==> src/rtl/snake_body_unit.sv <==
// rtl/snake_body_unit.sv - snake segment store, stepping, collision, scoring and display lookup
module snake_body_unit #(
  parameter int STEP_CYCLES = 12_500_000,
  parameter int GRID_W      = 40,
  parameter int GRID_H      = 30,
  parameter int MAX_LEN     = 16,
  parameter int INIT_LEN    = 3
) (
  input  logic        clk,
  input  logic        rst,
  input  logic        key0_right,
  input  logic        key1_left,
  input  logic        key2_down,
  input  logic        key3_up,
  input  logic [1:0]  game_status,
  input  logic [5:0]  food_x,
  input  logic [4:0]  food_y,
  input  logic [5:0]  query_x,
  input  logic [4:0]  query_y,
  output logic        hit_wall,
  output logic        hit_body,
  output logic        food_eaten,
  output logic [11:0] bcd_data,
  output logic [4:0]  snake_len,
  output logic [5:0]  head_x,
  output logic [4:0]  head_y,
  output logic        is_snake,
  output logic        is_head
);

  typedef enum logic [1:0] {DIR_RIGHT, DIR_LEFT, DIR_DOWN, DIR_UP} dir_t;

  localparam logic [1:0] GS_RESTART = 2'b00;
  localparam logic [1:0] GS_START   = 2'b01;
  localparam logic [1:0] GS_PLAY    = 2'b10;
  localparam int         CW         = (STEP_CYCLES > 1) ? $clog2(STEP_CYCLES) : 1;

  logic [5:0]    seg_x [MAX_LEN];
  logic [4:0]    seg_y [MAX_LEN];
  logic [4:0]    len_q;
  dir_t          dir_q;
  dir_t          pend_q;
  logic [CW-1:0] cnt_q;

  logic          step_now;
  dir_t          ref_dir;
  dir_t          key_dir;
  logic          key_ok;
  logic [5:0]    nx;
  logic [4:0]    ny;
  logic          wall_hit;
  logic          food_hit;
  logic          body_hit;
  logic          q_any;
  logic          q_head;

  // Saturating three-digit BCD increment.
  function automatic logic [11:0] bcd_inc(input logic [11:0] v);
    logic [11:0] r;
    r = v;
    if (v != 12'h999) begin
      if (v[3:0] != 4'd9) begin
        r[3:0] = v[3:0] + 4'd1;
      end else begin
        r[3:0] = 4'd0;
        if (v[7:4] != 4'd9) begin
          r[7:4] = v[7:4] + 4'd1;
        end else begin
          r[7:4]  = 4'd0;
          r[11:8] = v[11:8] + 4'd1;
        end
      end
    end
    return r;
  endfunction

  // Step decision: key filtering against the direction in force, next head, collisions.
  always_comb begin
    step_now = (game_status == GS_PLAY) && (cnt_q == CW'(STEP_CYCLES - 1));
    // On a step cycle the pending direction becomes committed, so keys are judged against it.
    ref_dir  = step_now ? pend_q : dir_q;
    key_dir  = DIR_RIGHT;
    key_ok   = 1'b0;
    if (!key3_up) begin
      key_dir = DIR_UP;
      key_ok  = (ref_dir != DIR_DOWN);
    end else if (!key2_down) begin
      key_dir = DIR_DOWN;
      key_ok  = (ref_dir != DIR_UP);
    end else if (!key1_left) begin
      key_dir = DIR_LEFT;
      key_ok  = (ref_dir != DIR_RIGHT);
    end else if (!key0_right) begin
      key_dir = DIR_RIGHT;
      key_ok  = (ref_dir != DIR_LEFT);
    end

    nx       = seg_x[0];
    ny       = seg_y[0];
    wall_hit = 1'b0;
    case (pend_q)
      DIR_RIGHT: begin wall_hit = (seg_x[0] == 6'(GRID_W - 1)); nx = seg_x[0] + 6'd1; end
      DIR_LEFT:  begin wall_hit = (seg_x[0] == 6'd0);           nx = seg_x[0] - 6'd1; end
      DIR_DOWN:  begin wall_hit = (seg_y[0] == 5'(GRID_H - 1)); ny = seg_y[0] + 5'd1; end
      default:   begin wall_hit = (seg_y[0] == 5'd0);           ny = seg_y[0] - 5'd1; end
    endcase
    food_hit = (nx == food_x) && (ny == food_y);

    // The tail vacates on a normal step, but stays put when the snake grows.
    body_hit = 1'b0;
    for (int i = 1; i < MAX_LEN; i++) begin
      if ((i < int'(len_q)) && (food_hit || (i < int'(len_q) - 1)) &&
          (seg_x[i] == nx) && (seg_y[i] == ny)) begin
        body_hit = 1'b1;
      end
    end
  end

  // Display lookup match against active segments.
  always_comb begin
    q_any  = 1'b0;
    q_head = (seg_x[0] == query_x) && (seg_y[0] == query_y);
    for (int i = 0; i < MAX_LEN; i++) begin
      if ((i < int'(len_q)) && (seg_x[i] == query_x) && (seg_y[i] == query_y)) begin
        q_any = 1'b1;
      end
    end
  end

  // Game state: init on reset/RESTART, direction latching, step timing, moves and scoring.
  always_ff @(posedge clk) begin
    food_eaten <= 1'b0;
    if (rst || (game_status == GS_RESTART)) begin
      for (int i = 0; i < MAX_LEN; i++) begin
        seg_x[i] <= 6'(20 - i);
        seg_y[i] <= 5'd15;
      end
      len_q    <= 5'(INIT_LEN);
      dir_q    <= DIR_RIGHT;
      pend_q   <= DIR_RIGHT;
      cnt_q    <= '0;
      hit_wall <= 1'b0;
      hit_body <= 1'b0;
      bcd_data <= 12'h000;
    end else if (game_status == GS_START) begin
      cnt_q <= '0;
      if (key_ok) pend_q <= key_dir;
    end else if (game_status == GS_PLAY) begin
      if (key_ok) pend_q <= key_dir;
      if (step_now) begin
        cnt_q <= '0;
        dir_q <= pend_q;
        if (wall_hit) begin
          hit_wall <= 1'b1;
        end else if (body_hit) begin
          hit_body <= 1'b1;
        end else begin
          for (int i = 1; i < MAX_LEN; i++) begin
            seg_x[i] <= seg_x[i-1];
            seg_y[i] <= seg_y[i-1];
          end
          seg_x[0] <= nx;
          seg_y[0] <= ny;
          if (food_hit) begin
            if (len_q != 5'(MAX_LEN)) len_q <= len_q + 5'd1;
            bcd_data   <= bcd_inc(bcd_data);
            food_eaten <= 1'b1;
          end
        end
      end else begin
        cnt_q <= cnt_q + CW'(1);
      end
    end
  end

  // Registered lookup result, one cycle behind the query.
  always_ff @(posedge clk) begin
    if (rst) begin
      is_snake <= 1'b0;
      is_head  <= 1'b0;
    end else begin
      is_snake <= q_any;
      is_head  <= q_head;
    end
  end

  assign snake_len = len_q;
  assign head_x    = seg_x[0];
  assign head_y    = seg_y[0];

endmodule

==> config.mk <==
export PLATFORM = asap7
export DESIGN_NAME = snake_body_unit
export DESIGN_NICKNAME = d
export VERILOG_FILES = /design/src/rtl/snake_body_unit.sv
export SDC_FILE = /design/constraint.sdc
export NUM_CORES = 1
export LEC_CHECK = 0
export BUFFER_PORTS_ARGS = -buffer_cell BUFx2_ASAP7_75t_R
export CAP_MARGIN = 15
export CORE_MARGIN = 2.5
export CORE_UTILIZATION = 45
export CORNER = BC
export DETAILED_ROUTE_END_ITERATION = 7
export PLACE_DENSITY = 0.64
export SYNTH_ARGS = -nofsm -noshare
export SYNTH_HDL_FRONTEND = slang
export SYNTH_SLANG_ARGS = --single-unit
==> constraint.sdc <==
# times in ps, capacitances in fF
create_clock -name clk -period 770 [get_ports clk]
set_clock_uncertainty 10 [all_clocks]
set_input_delay 154 -clock clk [delete_from_list [all_inputs] [get_ports clk]]
set_output_delay 154 -clock clk [all_outputs]
set_load 1 [all_outputs]
Yosys cells after proc, flatten, opt, wreduce, memory -nomap -nowiden. Memory sizes are Yosys's and may differ from the RTL's. Index checks and enable logic that the tools add are counted.

Input bits: 30. Word-level logic and storage cells: 374. Register bits: 50. Bits in writable memories: 176. Memories kept: 2. Output and inout bits: 33.

Add/sub/neg operators: 10. Reduce and logical (&&, ||, !) cells: 112. Multiplexer cells: 90. Bitwise gates (word level): 39. Equality and inequality tests: 78. Magnitude comparators: 31.

Memories: seg_x (depth 16, bits a word 6, read ports 16, clocked after Yosys merged registers in 0, write ports 16, line 38) `logic [5:0] seg_x [MAX_LEN];`; seg_y (depth 16, bits a word 5, read ports 16, clocked after Yosys merged registers in 0, write ports 16, line 39) `logic [4:0] seg_y [MAX_LEN];`.

Operators with widths (number): $eq 6x6->1 (32); $eq 5x5->1 (32); $mux 6 (16); $logic_and 1x1->1 (80); $mux 5 (16); $lt 5x6->1 const A (8); $mux 1 (46); $lt 4x5->1 const A (8); $or 1x1->1 (32); $add 24x1->24 const B (1); $eq 24x24->1 const B (1); $lt 4x6->1 const A (4); $mux 24 (1); $lt 3x5->1 const A (4); $logic_or 1x1->1 (16); $reduce_and 7->1 (2); $add 4x1->4 const B (3); $lt 3x6->1 const A (2); $mux 2 (6); $ne 12x12->1 const B (1); $pmux 6 s2 (1); $add 5x1->5 const B (2); $lt 1x5->1 const A (2); $lt 2x5->1 const A (2); 28 further kinds (42).

Logic depth before layout (Yosys ltp). Gate-level depths: netlist (run 1).

Depth in word-level cells: 32. Mapped depth: 21. Depth with buffers taken out: 14.

Worst setup path before layout (run 1). OpenSTA, ideal clock, no wires.

Path type: register to register. From: reg pend_q[1]. To: mem seg_x[7][3]. Path slack: 234.9 ps. Arrival: 509.9 ps. Period minus slack after synthesis: 535.1 ps. Library setup time: 15.2 ps. Stages on the path, launching flop included: 21. Cell sequence: DFFHQNx1 > BUFx3 > BUFx2 > BUFx2 > AND2x2 > FAx1 > NAND2x1 > OA21x2 > BUFx2 > BUFx2 > XNOR2x2 > OR4x1 > AO21x1 > OR5x1 > OAI22x1 > OR5x2 > NOR3x2 > BUFx3 > BUFx2 > NAND2x1 > AO21x1.

RTL lines: start, declared (line 42) `dir_t pend_q;`; start signal, assigned (line 147) `if (key_ok) pend_q <= key_dir;`; start signal, assigned (line 149) `if (key_ok) pend_q <= key_dir;`; end, declared (line 38).

==> results of run 1 <==
Yosys cell counts (all sizes together), types with 2 or more instances:
master and count:
NAND2 329, XNOR2 310, DFFHQN 226, BUF 152, AO21 132, INV 113, XOR2 101, OA211 97
OR4 61, OR3 52, AND3 50, OA21 46, OR5 44, AND2 41, AND4 41, AND5 27
NOR2 27, OR2 27, OAI21 20, NOR3 18, AOI211 11, NAND3 7, OAI22 6, AOI21 5
AO31 3, AO32 3, OA33 3, AO221 2, AO22 2, FA 2
registers in the layout, summed over array words and instances (netlist names):
signal,cells
bcd_data,12
cnt_q,24
dir_q,2
food_eaten,1
hit_body,1
hit_wall,1
is_head,1
is_snake,1
pend_q,2
seg_x,96
seg_y,80
snake_len,5
power by group through the flow:
stage	sequential [uW]	combinational [uW]	clock (uW)
2_1_floorplan	458	116	0
3_3_place_gp	458	129	0
3_5_place_dp	458	129	0
4_1_cts	444	130	403
5_1_grt	442	134	416
6_report	443	132	400
metrics by stage:
stage | power (uW) | setup slack [ps] | utilization (%) | hold slack (ps) | cells
floorplan | 573 | 235 | - | 34.2 | 1963
global placement | 587 | 116 | 45.5 | 35.6 | 2063
global route | 992 | 65.2 | 46.7 | 38.6 | 2087
CTS | 976 | 109 | 46.7 | 36.8 | 2087
finish | 974 | 68.7 | 46.7 | 36.8 | 2087
detailed placement | 588 | 108 | 45.5 | 36.4 | 2063
logic make-up (layout without fill, tap and decap cells):
| kind of cell | count (synthesis) | after routing | share of synthesized area (%) |
|---|---|---|---|
| AO/OA/AOI/OAI | 335 | 335 | 14.2 |
| buffers and inverters | 265 | 215 | 7.01 |
| AND/OR/NAND/NOR | 724 | 724 | 27.0 |
| adder cells (fa/ha/maj) | 2 | 2 | 0.160 |
| flip-flops | 226 | 226 | 25.8 |
| XOR/XNOR | 411 | 411 | 25.8 |
critical path: stages (launching register included):
cell	delay [ps]
DFFHQNx1	69
NAND2x1	24
FAx1	125
INVx1	28
OA21x2	42
XNOR2x2	32
AND3x1	15
AND4x1	26
NAND2x2	31
AOI211x1	22
OR4x1	42
OR3x4	77
BUFx6f	47
NAND2x1	15
OA211x2	21
worst min-delay path by stage:
stage / start / to / slack, ps / cells after the start
floorplan: cnt_q[13] / cnt_q[13] / 34 / 2
global placement: cnt_q[13] / cnt_q[13] / 36 / 2
detailed placement: cnt_q[13] / cnt_q[13] / 36 / 2
CTS: cnt_q[13] / cnt_q[13] / 37 / 2
global route: cnt_q[13] / cnt_q[13] / 39 / 2
finish: cnt_q[13] / cnt_q[13] / 37 / 2
layout make-up:
class                      count  area [um2]
fill                        2816         298
multi-input combinational   1472         172
sequential                   226        65.9
timing repair buffer          78        6.27
clock buffer                  21        6.02
tap                          174        5.07
inverter                     113        5.04
clock inverter                 3       0.554
metal layers:
layer / part of all wire (%) / up-vias / track usage (%)
M2: 39 / 10253 / 23.1
M3: 46 / 1257 / 19.0
M4: 11 / 166 / 2.72
M6: 0.071 / 4 / 0.0736
M7: 0.26 / - / 0.229
M1: - / 6534 / -
M5: 3.4 / 4 / 1.83
==> impl_metrics.py, run 1 <==
metrics = {
    "cells_and_area": {
        "most_common_library_cell_in_the_layout_ignoring_fill_and_taps": "NAND2x1",
        "insertedDiodeCount": 0,
        "layout-drive-gt1-share_pct": 38.9,
        "layout.cell_area.non_filler_um2": 260,
        "areaGrowthSynthToFinish_pct": 2.00,
        "layout_common_cells": "NAND2x1, XNOR2x2, DFFHQNx1, AO21x1, INVx1",
        "design.final.nets": 1938,
    },
    "detailed_routing": {
        "detailroute.wirelength.m3_mm": 3.23,
        "route.vias.total": 18218,
        "detail-route-antenna-nets": 0,
        "detail_route.wirelength.m2_mm": 2.75,
        "vias_per_cell": 8.73,
        "drtPass1Iterations": 6,
        "m4_wirelength_um": 769,
        "wire_per_inst_um": 3.36,
        "initialDrtViolationCount": 487,
        "wirelength_mm": 7.01,
        "route.detailed.drc": 0,
    },
    "power_and_ir_drop": {
        "part_of_the_power_in_registers_pct": 45.4,
        "ir_drop_v": 0.00237,
        "power_leakage_uw": 0.194,
        "pwr-share-clk_pct": 41.1,
        "switching_share_pct": 24.5,
        "cell_internal_power_uw": 735,
        "combPwrFrac_pct": 13.5,
        "net-switching-power_uw": 239,
        "p_per_area_nw_per_um2": 3740,
    },
    "floorplanning": {
        "rows": 87,
        "die_x_um": 28.8,
        "dieHeight_um": 28.8,
        "dieArea_um2": 831,
        "start_util_pct": 45.7,
        "core-area_um2": 558,
        "num_io_pins": 63,
    },
    "global_route": {
        "grt.overflow.total": 0,
        "globalRouteTotalUtil_pct": 9.67,
        "via_count_of_the_first_global_routing_pass": 15466,
        "grt_start_max_net_pins": 106,
        "grt_pass1_wl_mm": 9.86,
    },
    "synthesis": {
        "yosys.area.top_type_share_pct": 25.8,
        "netlist-cell-type-count": 47,
        "avgSynthCellArea_um2": 0.130,
        "synthesis.nets": 1995,
        "yosysSeqAreaShare_pct": 25.8,
        "ys_async_sr_fraction_pct": 0,
        "synth.ff_latch_count": 226,
        "yosysWarnings": 1,
        "yosys-top-cells-area": "DFFHQNx1, XNOR2x2, NAND2x1, XOR2x2, AO21x1",
        "syn_inst": 1963,
        "synth_largest_area_cell": "DFFHQNx1",
        "dominant_register_cell_in_the_synthesized_netlist": "DFFHQNx1",
        "netlist_area_um2": 255,
    },
    "clock_tree": {
        "root_buffer": "BUFx8",
        "hold_buffers": 0,
        "cts_made_buffers": 15,
        "clock_sinks": 226,
        "maximum_count_of_clock_buffers_along_a_single_path": 3,
        "h_tree_depth_reported_by_cts": 1,
        "ctsResizeCount": 0,
        "worstSkewPairLatency_ps": 69,
        "cts_setup_buffers": 0,
        "clkTransAtPathRegs_ps": 17,
        "clock_tree_from_tritoncts": "done",
    },
    "worst_setup_path": {
        "timing.critical_path.required_ps": 815,
        "cp-endpoint": "seg_x[6][4]",
        "crit_type": "reg -> reg",
        "critical_path.max_fanout": 62,
        "crit_start": "pend_q[0]",
        "worstSetupStartpointType": "flip-flop",
        "cp.arrival_ps": 747,
        "setup.reg_to_reg.worst_slack_ps": 69,
        "regToRegStartpoint": "pend_q[0]",
        "crit-reg2reg-capture": "seg_x[6][4]",
        "critPathCaptureType": "flip-flop",
        "reg2regPathDepth": 14,
    },
    "placed_design": {
        "placed_area_um2": 254,
        "hpwl_mm": 5.16,
        "routabilityCongestion": 0.647,
        "port-buffer-count": 62,
    },
    "sta": {
        "final_max_slew_viol_count": 0,
        "maxClockFrequency_mhz": 1430,
        "timing.final.hold_violations": 0,
        "finalCritPeriodShare_pct": 91.1,
        "slew_at_the_pin_closest_to_its_max_slew_limit_ps": 285,
        "fin_setup_tns_ps": 0,
        "relSlewSlack_pct": 10.8,
        "timing.final.setup_violations": 0,
        "post-route-min-period_ps": 701,
        "grt_setup_unrepaired": "false",
    },
    "hold_path": {
        "hold_path.class": "reg -> reg",
    },
    "outcome": {
        "result_of_the_run": "complete, no violations",
    },
    "flow_run": {
        "max_cap_violations": 0,
    },
}
Note: power is estimated with default switching activity, not from simulation.
==> run 2, diff against run 1 <==
--- a/config.mk
+++ b/config.mk
@@ -5,13 +5,14 @@
 export SDC_FILE = /design/constraint.sdc
 export NUM_CORES = 1
 export LEC_CHECK = 0
+export ABC_AREA = 1
 export BUFFER_PORTS_ARGS = -buffer_cell BUFx2_ASAP7_75t_R
 export CAP_MARGIN = 15
 export CORE_MARGIN = 2.5
-export CORE_UTILIZATION = 45
+export CORE_UTILIZATION = 60
 export CORNER = BC
 export DETAILED_ROUTE_END_ITERATION = 7
-export PLACE_DENSITY = 0.64
+export PLACE_DENSITY = 0.81
 export SYNTH_ARGS = -nofsm -noshare
 export SYNTH_HDL_FRONTEND = slang
 export SYNTH_SLANG_ARGS = --single-unit
==> run 2 against run 1 <==
Compared with the run above: the run now ends with max-slew violations unresolved; critical path type unchanged; combinational power up 47%; final cell count shrank 3.5%; cell area is 4.0% lower; first-iteration DRC count fell by 35%; core utilization increased by 15 points; sequential share of layout area grew 1.1 points; global-route usage grew 0.80 points; wire length down 17%; critical endpoint is now seg_y[9][3]; register-to-register slack got worse by 35 ps; die area is 22% lower; synthesized area down 2.4%; setup slack lost 35 ps.
==> impl_metrics.py, run 2 <==
metrics = {
    "floorplanning": {
        "start_util_pct": 61.4,
        "num_io_pins": 63,
        "dieArea_um2": 644,
        "rows": 74,
        "die_x_um": 25.4,
        "dieHeight_um": 25.4,
        "core-area_um2": 406,
    },
    "clock_tree": {
        "clock_sinks": 226,
        "ctsResizeCount": 0,
        "h_tree_depth_reported_by_cts": 1,
        "maximum_count_of_clock_buffers_along_a_single_path": 3,
        "clock_tree_from_tritoncts": "done",
        "clkTransAtPathRegs_ps": 12,
        "cts_setup_buffers": 0,
        "worstSkewPairLatency_ps": 76,
        "root_buffer": "BUFx4",
        "hold_buffers": 0,
        "cts_made_buffers": 27,
    },
    "hold_path": {
        "worstHoldEndpoint": "seg_x[15][4]",
        "hold_path.class": "reg -> reg",
        "min_from": "seg_x[15][4]",
        "holdPathStages": 1,
    },
    "cells_and_area": {
        "areaGrowthSynthToFinish_pct": 0.339,
        "register_with_the_highest_flop_count": "seg_x",
        "layout.cell_area.non_filler_um2": 250,
        "insertedDiodeCount": 0,
        "max_ffs_per_register": 96,
        "layout-drive-gt1-share_pct": 24.8,
        "layout_common_cells": "DFFHQNx1, XOR2x2, INVx1, NAND2x1, NOR2x1",
        "reg.largest.list": "seg_x x96, seg_y x80, cnt_q x24",
        "most_common_library_cell_in_the_layout_ignoring_fill_and_taps": "DFFHQNx1",
        "design.final.nets": 1884,
    },
    "synthesis": {
        "netlist_area_um2": 249,
        "synthesis.nets": 1951,
        "synth_largest_area_cell": "DFFHQNx1",
        "netlist-cell-type-count": 40,
        "syn_inst": 1919,
        "yosys.area.top_type_share_pct": 26.4,
        "synth.ff_latch_count": 226,
        "post_synth_most_frequent_cells": "DFFHQNx1, XOR2x2, INVx1",
        "avgSynthCellArea_um2": 0.130,
        "dominant_register_cell_in_the_synthesized_netlist": "DFFHQNx1",
        "yosysSeqAreaShare_pct": 26.4,
        "yosysMostFrequentCell": "DFFHQNx1",
        "yosysWarnings": 1,
        "yosys-top-cells-area": "DFFHQNx1, XOR2x2, AOI22x1, NAND2x1, NOR2x1",
        "ys_async_sr_fraction_pct": 0,
    },
    "power_and_ir_drop": {
        "ir_drop_v": 0.00185,
        "power_leakage_uw": 0.168,
        "p_per_area_nw_per_um2": 3980,
        "cell_internal_power_uw": 718,
        "part_of_the_power_in_registers_pct": 44.6,
        "net-switching-power_uw": 276,
        "pwr-share-clk_pct": 35.9,
        "combPwrFrac_pct": 19.5,
        "post-layout-total-power_uw": 994,
        "switching_share_pct": 27.8,
    },
    "placed_design": {
        "routabilityCongestion": 0.605,
        "pre_cts_ws_ps": 94.8,
        "hpwl_mm": 4.32,
        "placed_area_um2": 244,
        "port-buffer-count": 62,
    },
    "global_route": {
        "grt.overflow.total": 0,
        "grt_busiest_layer": "M2",
        "grt_start_max_net_pins": 93,
        "via_count_of_the_first_global_routing_pass": 15174,
        "globalRouteTotalUtil_pct": 10.5,
        "grt_util_m2_pct": 23.7,
        "groute.layer.m3.usage_pct": 22.0,
        "grt_pass1_wl_mm": 8.68,
        "globalRoutem4Util_pct": 2.57,
    },
    "worst_setup_path": {
        "setup.reg_to_reg.worst_slack_ps": 34,
        "critical-path-max-stage-delay_ps": 77,
        "reg2regPathDepth": 19,
        "timing.critical_path.required_ps": 818,
        "crit-reg2reg-capture": "seg_y[9][3]",
        "crit_start": "pend_q[0]",
        "crit_type": "reg -> reg",
        "regToRegStartpoint": "pend_q[0]",
        "worstPathCellList": "NAND2x1 -> FAx1 -> INVx1 -> AOI21x1 -> OAI21x1 -> NAND2x1 -> XOR2x2 -> NAND2x1 -> NOR3x1 -> NAND2x2 -> OAI21x1 -> NAND2x1 -> NAND3x1 -> NOR2x1 -> NAND2x2 -> NOR2x2 -> NOR2x2 -> BUFx6f -> AOI22x1",
        "cp.arrival_ps": 785,
        "cpMostUsedCell": "NAND2x1",
        "critical_path.top_delay_family": "simple AND/OR/NAND/NOR gates",
        "worstSetupStartpointType": "flip-flop",
        "worst-path-buf-inv": 2,
        "critical_path.max_fanout": 92,
        "critPathCaptureType": "flip-flop",
        "critPathSlowestCell": "DFFHQNx1",
    },
    "outcome": {
        "result_of_the_run": "finished, violations left",
        "violations": "max-slew violations",
    },
    "sta": {
        "finalCritPeriodShare_pct": 95.6,
        "slew_at_the_pin_closest_to_its_max_slew_limit_ps": 332,
        "final_max_slew_viol_count": 28,
        "grt_setup_unrepaired": "false",
        "timing.final.hold_violations": 0,
        "relSlewSlack_pct": -3.62,
        "fin_setup_tns_ps": 0,
        "timing.final.setup_violations": 0,
        "post-route-min-period_ps": 736,
        "final.setup.worst_slack_ps": 33.9,
        "maxClockFrequency_mhz": 1360,
    },
    "detailed_routing": {
        "initialDrtViolationCount": 317,
        "vias_per_cell": 8.39,
        "route.vias.total": 16907,
        "wirelength_mm": 5.79,
        "route.detailed.drc": 0,
        "wire_per_inst_um": 2.87,
        "drtPass1Iterations": 4,
        "detail-route-antenna-nets": 0,
    },
    "flow_run": {
        "max_cap_violations": 0,
    },
}
[run 2: layout make-up]
type                            instances  area, um2
Clock buffer                           43       6.18
Fill cell                            2034        156
Inverter                              205       9.19
Multi-Input combinational cell       1318        158
Sequential cell                       226       65.9
Tap cell                              148       4.32
Timing Repair Buffer                   74       5.98
[run 2: cell families after synthesis]
family | count (synthesis) | synth area share (%)
AO/OA/AOI/OAI | 467 | 23.7
XOR/XNOR | 256 | 16.5
adder cells (fa/ha/maj) | 2 | 0.164
buffers and inverters | 375 | 9.96
flip-flops | 226 | 26.4
AND/OR/NAND/NOR | 593 | 23.3
[run 2: how the worst max path moves through the flow]
stage	to	slack, ps	cells after the start
6_report	seg_y[9][3]	34	19
3_3_place_gp	seg_x[8][0]	104	23
2_1_floorplan	seg_x[14][5]	283	23
3_5_place_dp	seg_y[1][3]	95	19
5_1_grt	seg_y[15][3]	32	22
4_1_cts	seg_y[1][3]	91	19
[run 2: layer usage]
metal	wire length, um	vias to the layer above
M7	0	-
M6	0	0
M5	181	2
M4	668	140
M3	2900	1118
M2	2040	9413
M1	-	6234
[run 2: metrics by stage]
step	std cells	util (%)	hold WS [ps]
2_1_floorplan	1919	-	24.6
3_3_place_gp	1970	60.0	25.8
3_5_place_dp	1971	60.1	26.1
4_1_cts	2014	61.6	26.7
5_1_grt	2014	61.6	28.0
6_report	2014	61.6	26.6
[run 2: power groups by stage]
stage                     combinational [uW]  sequential [uW]  clock [uW]
after CTS                                192              444         358
final                                    194              444         357
after detailed placement                 191              458           0
after floorplan                          173              457           0
after global routing                     199              443         374
after global placement                   189              458           0
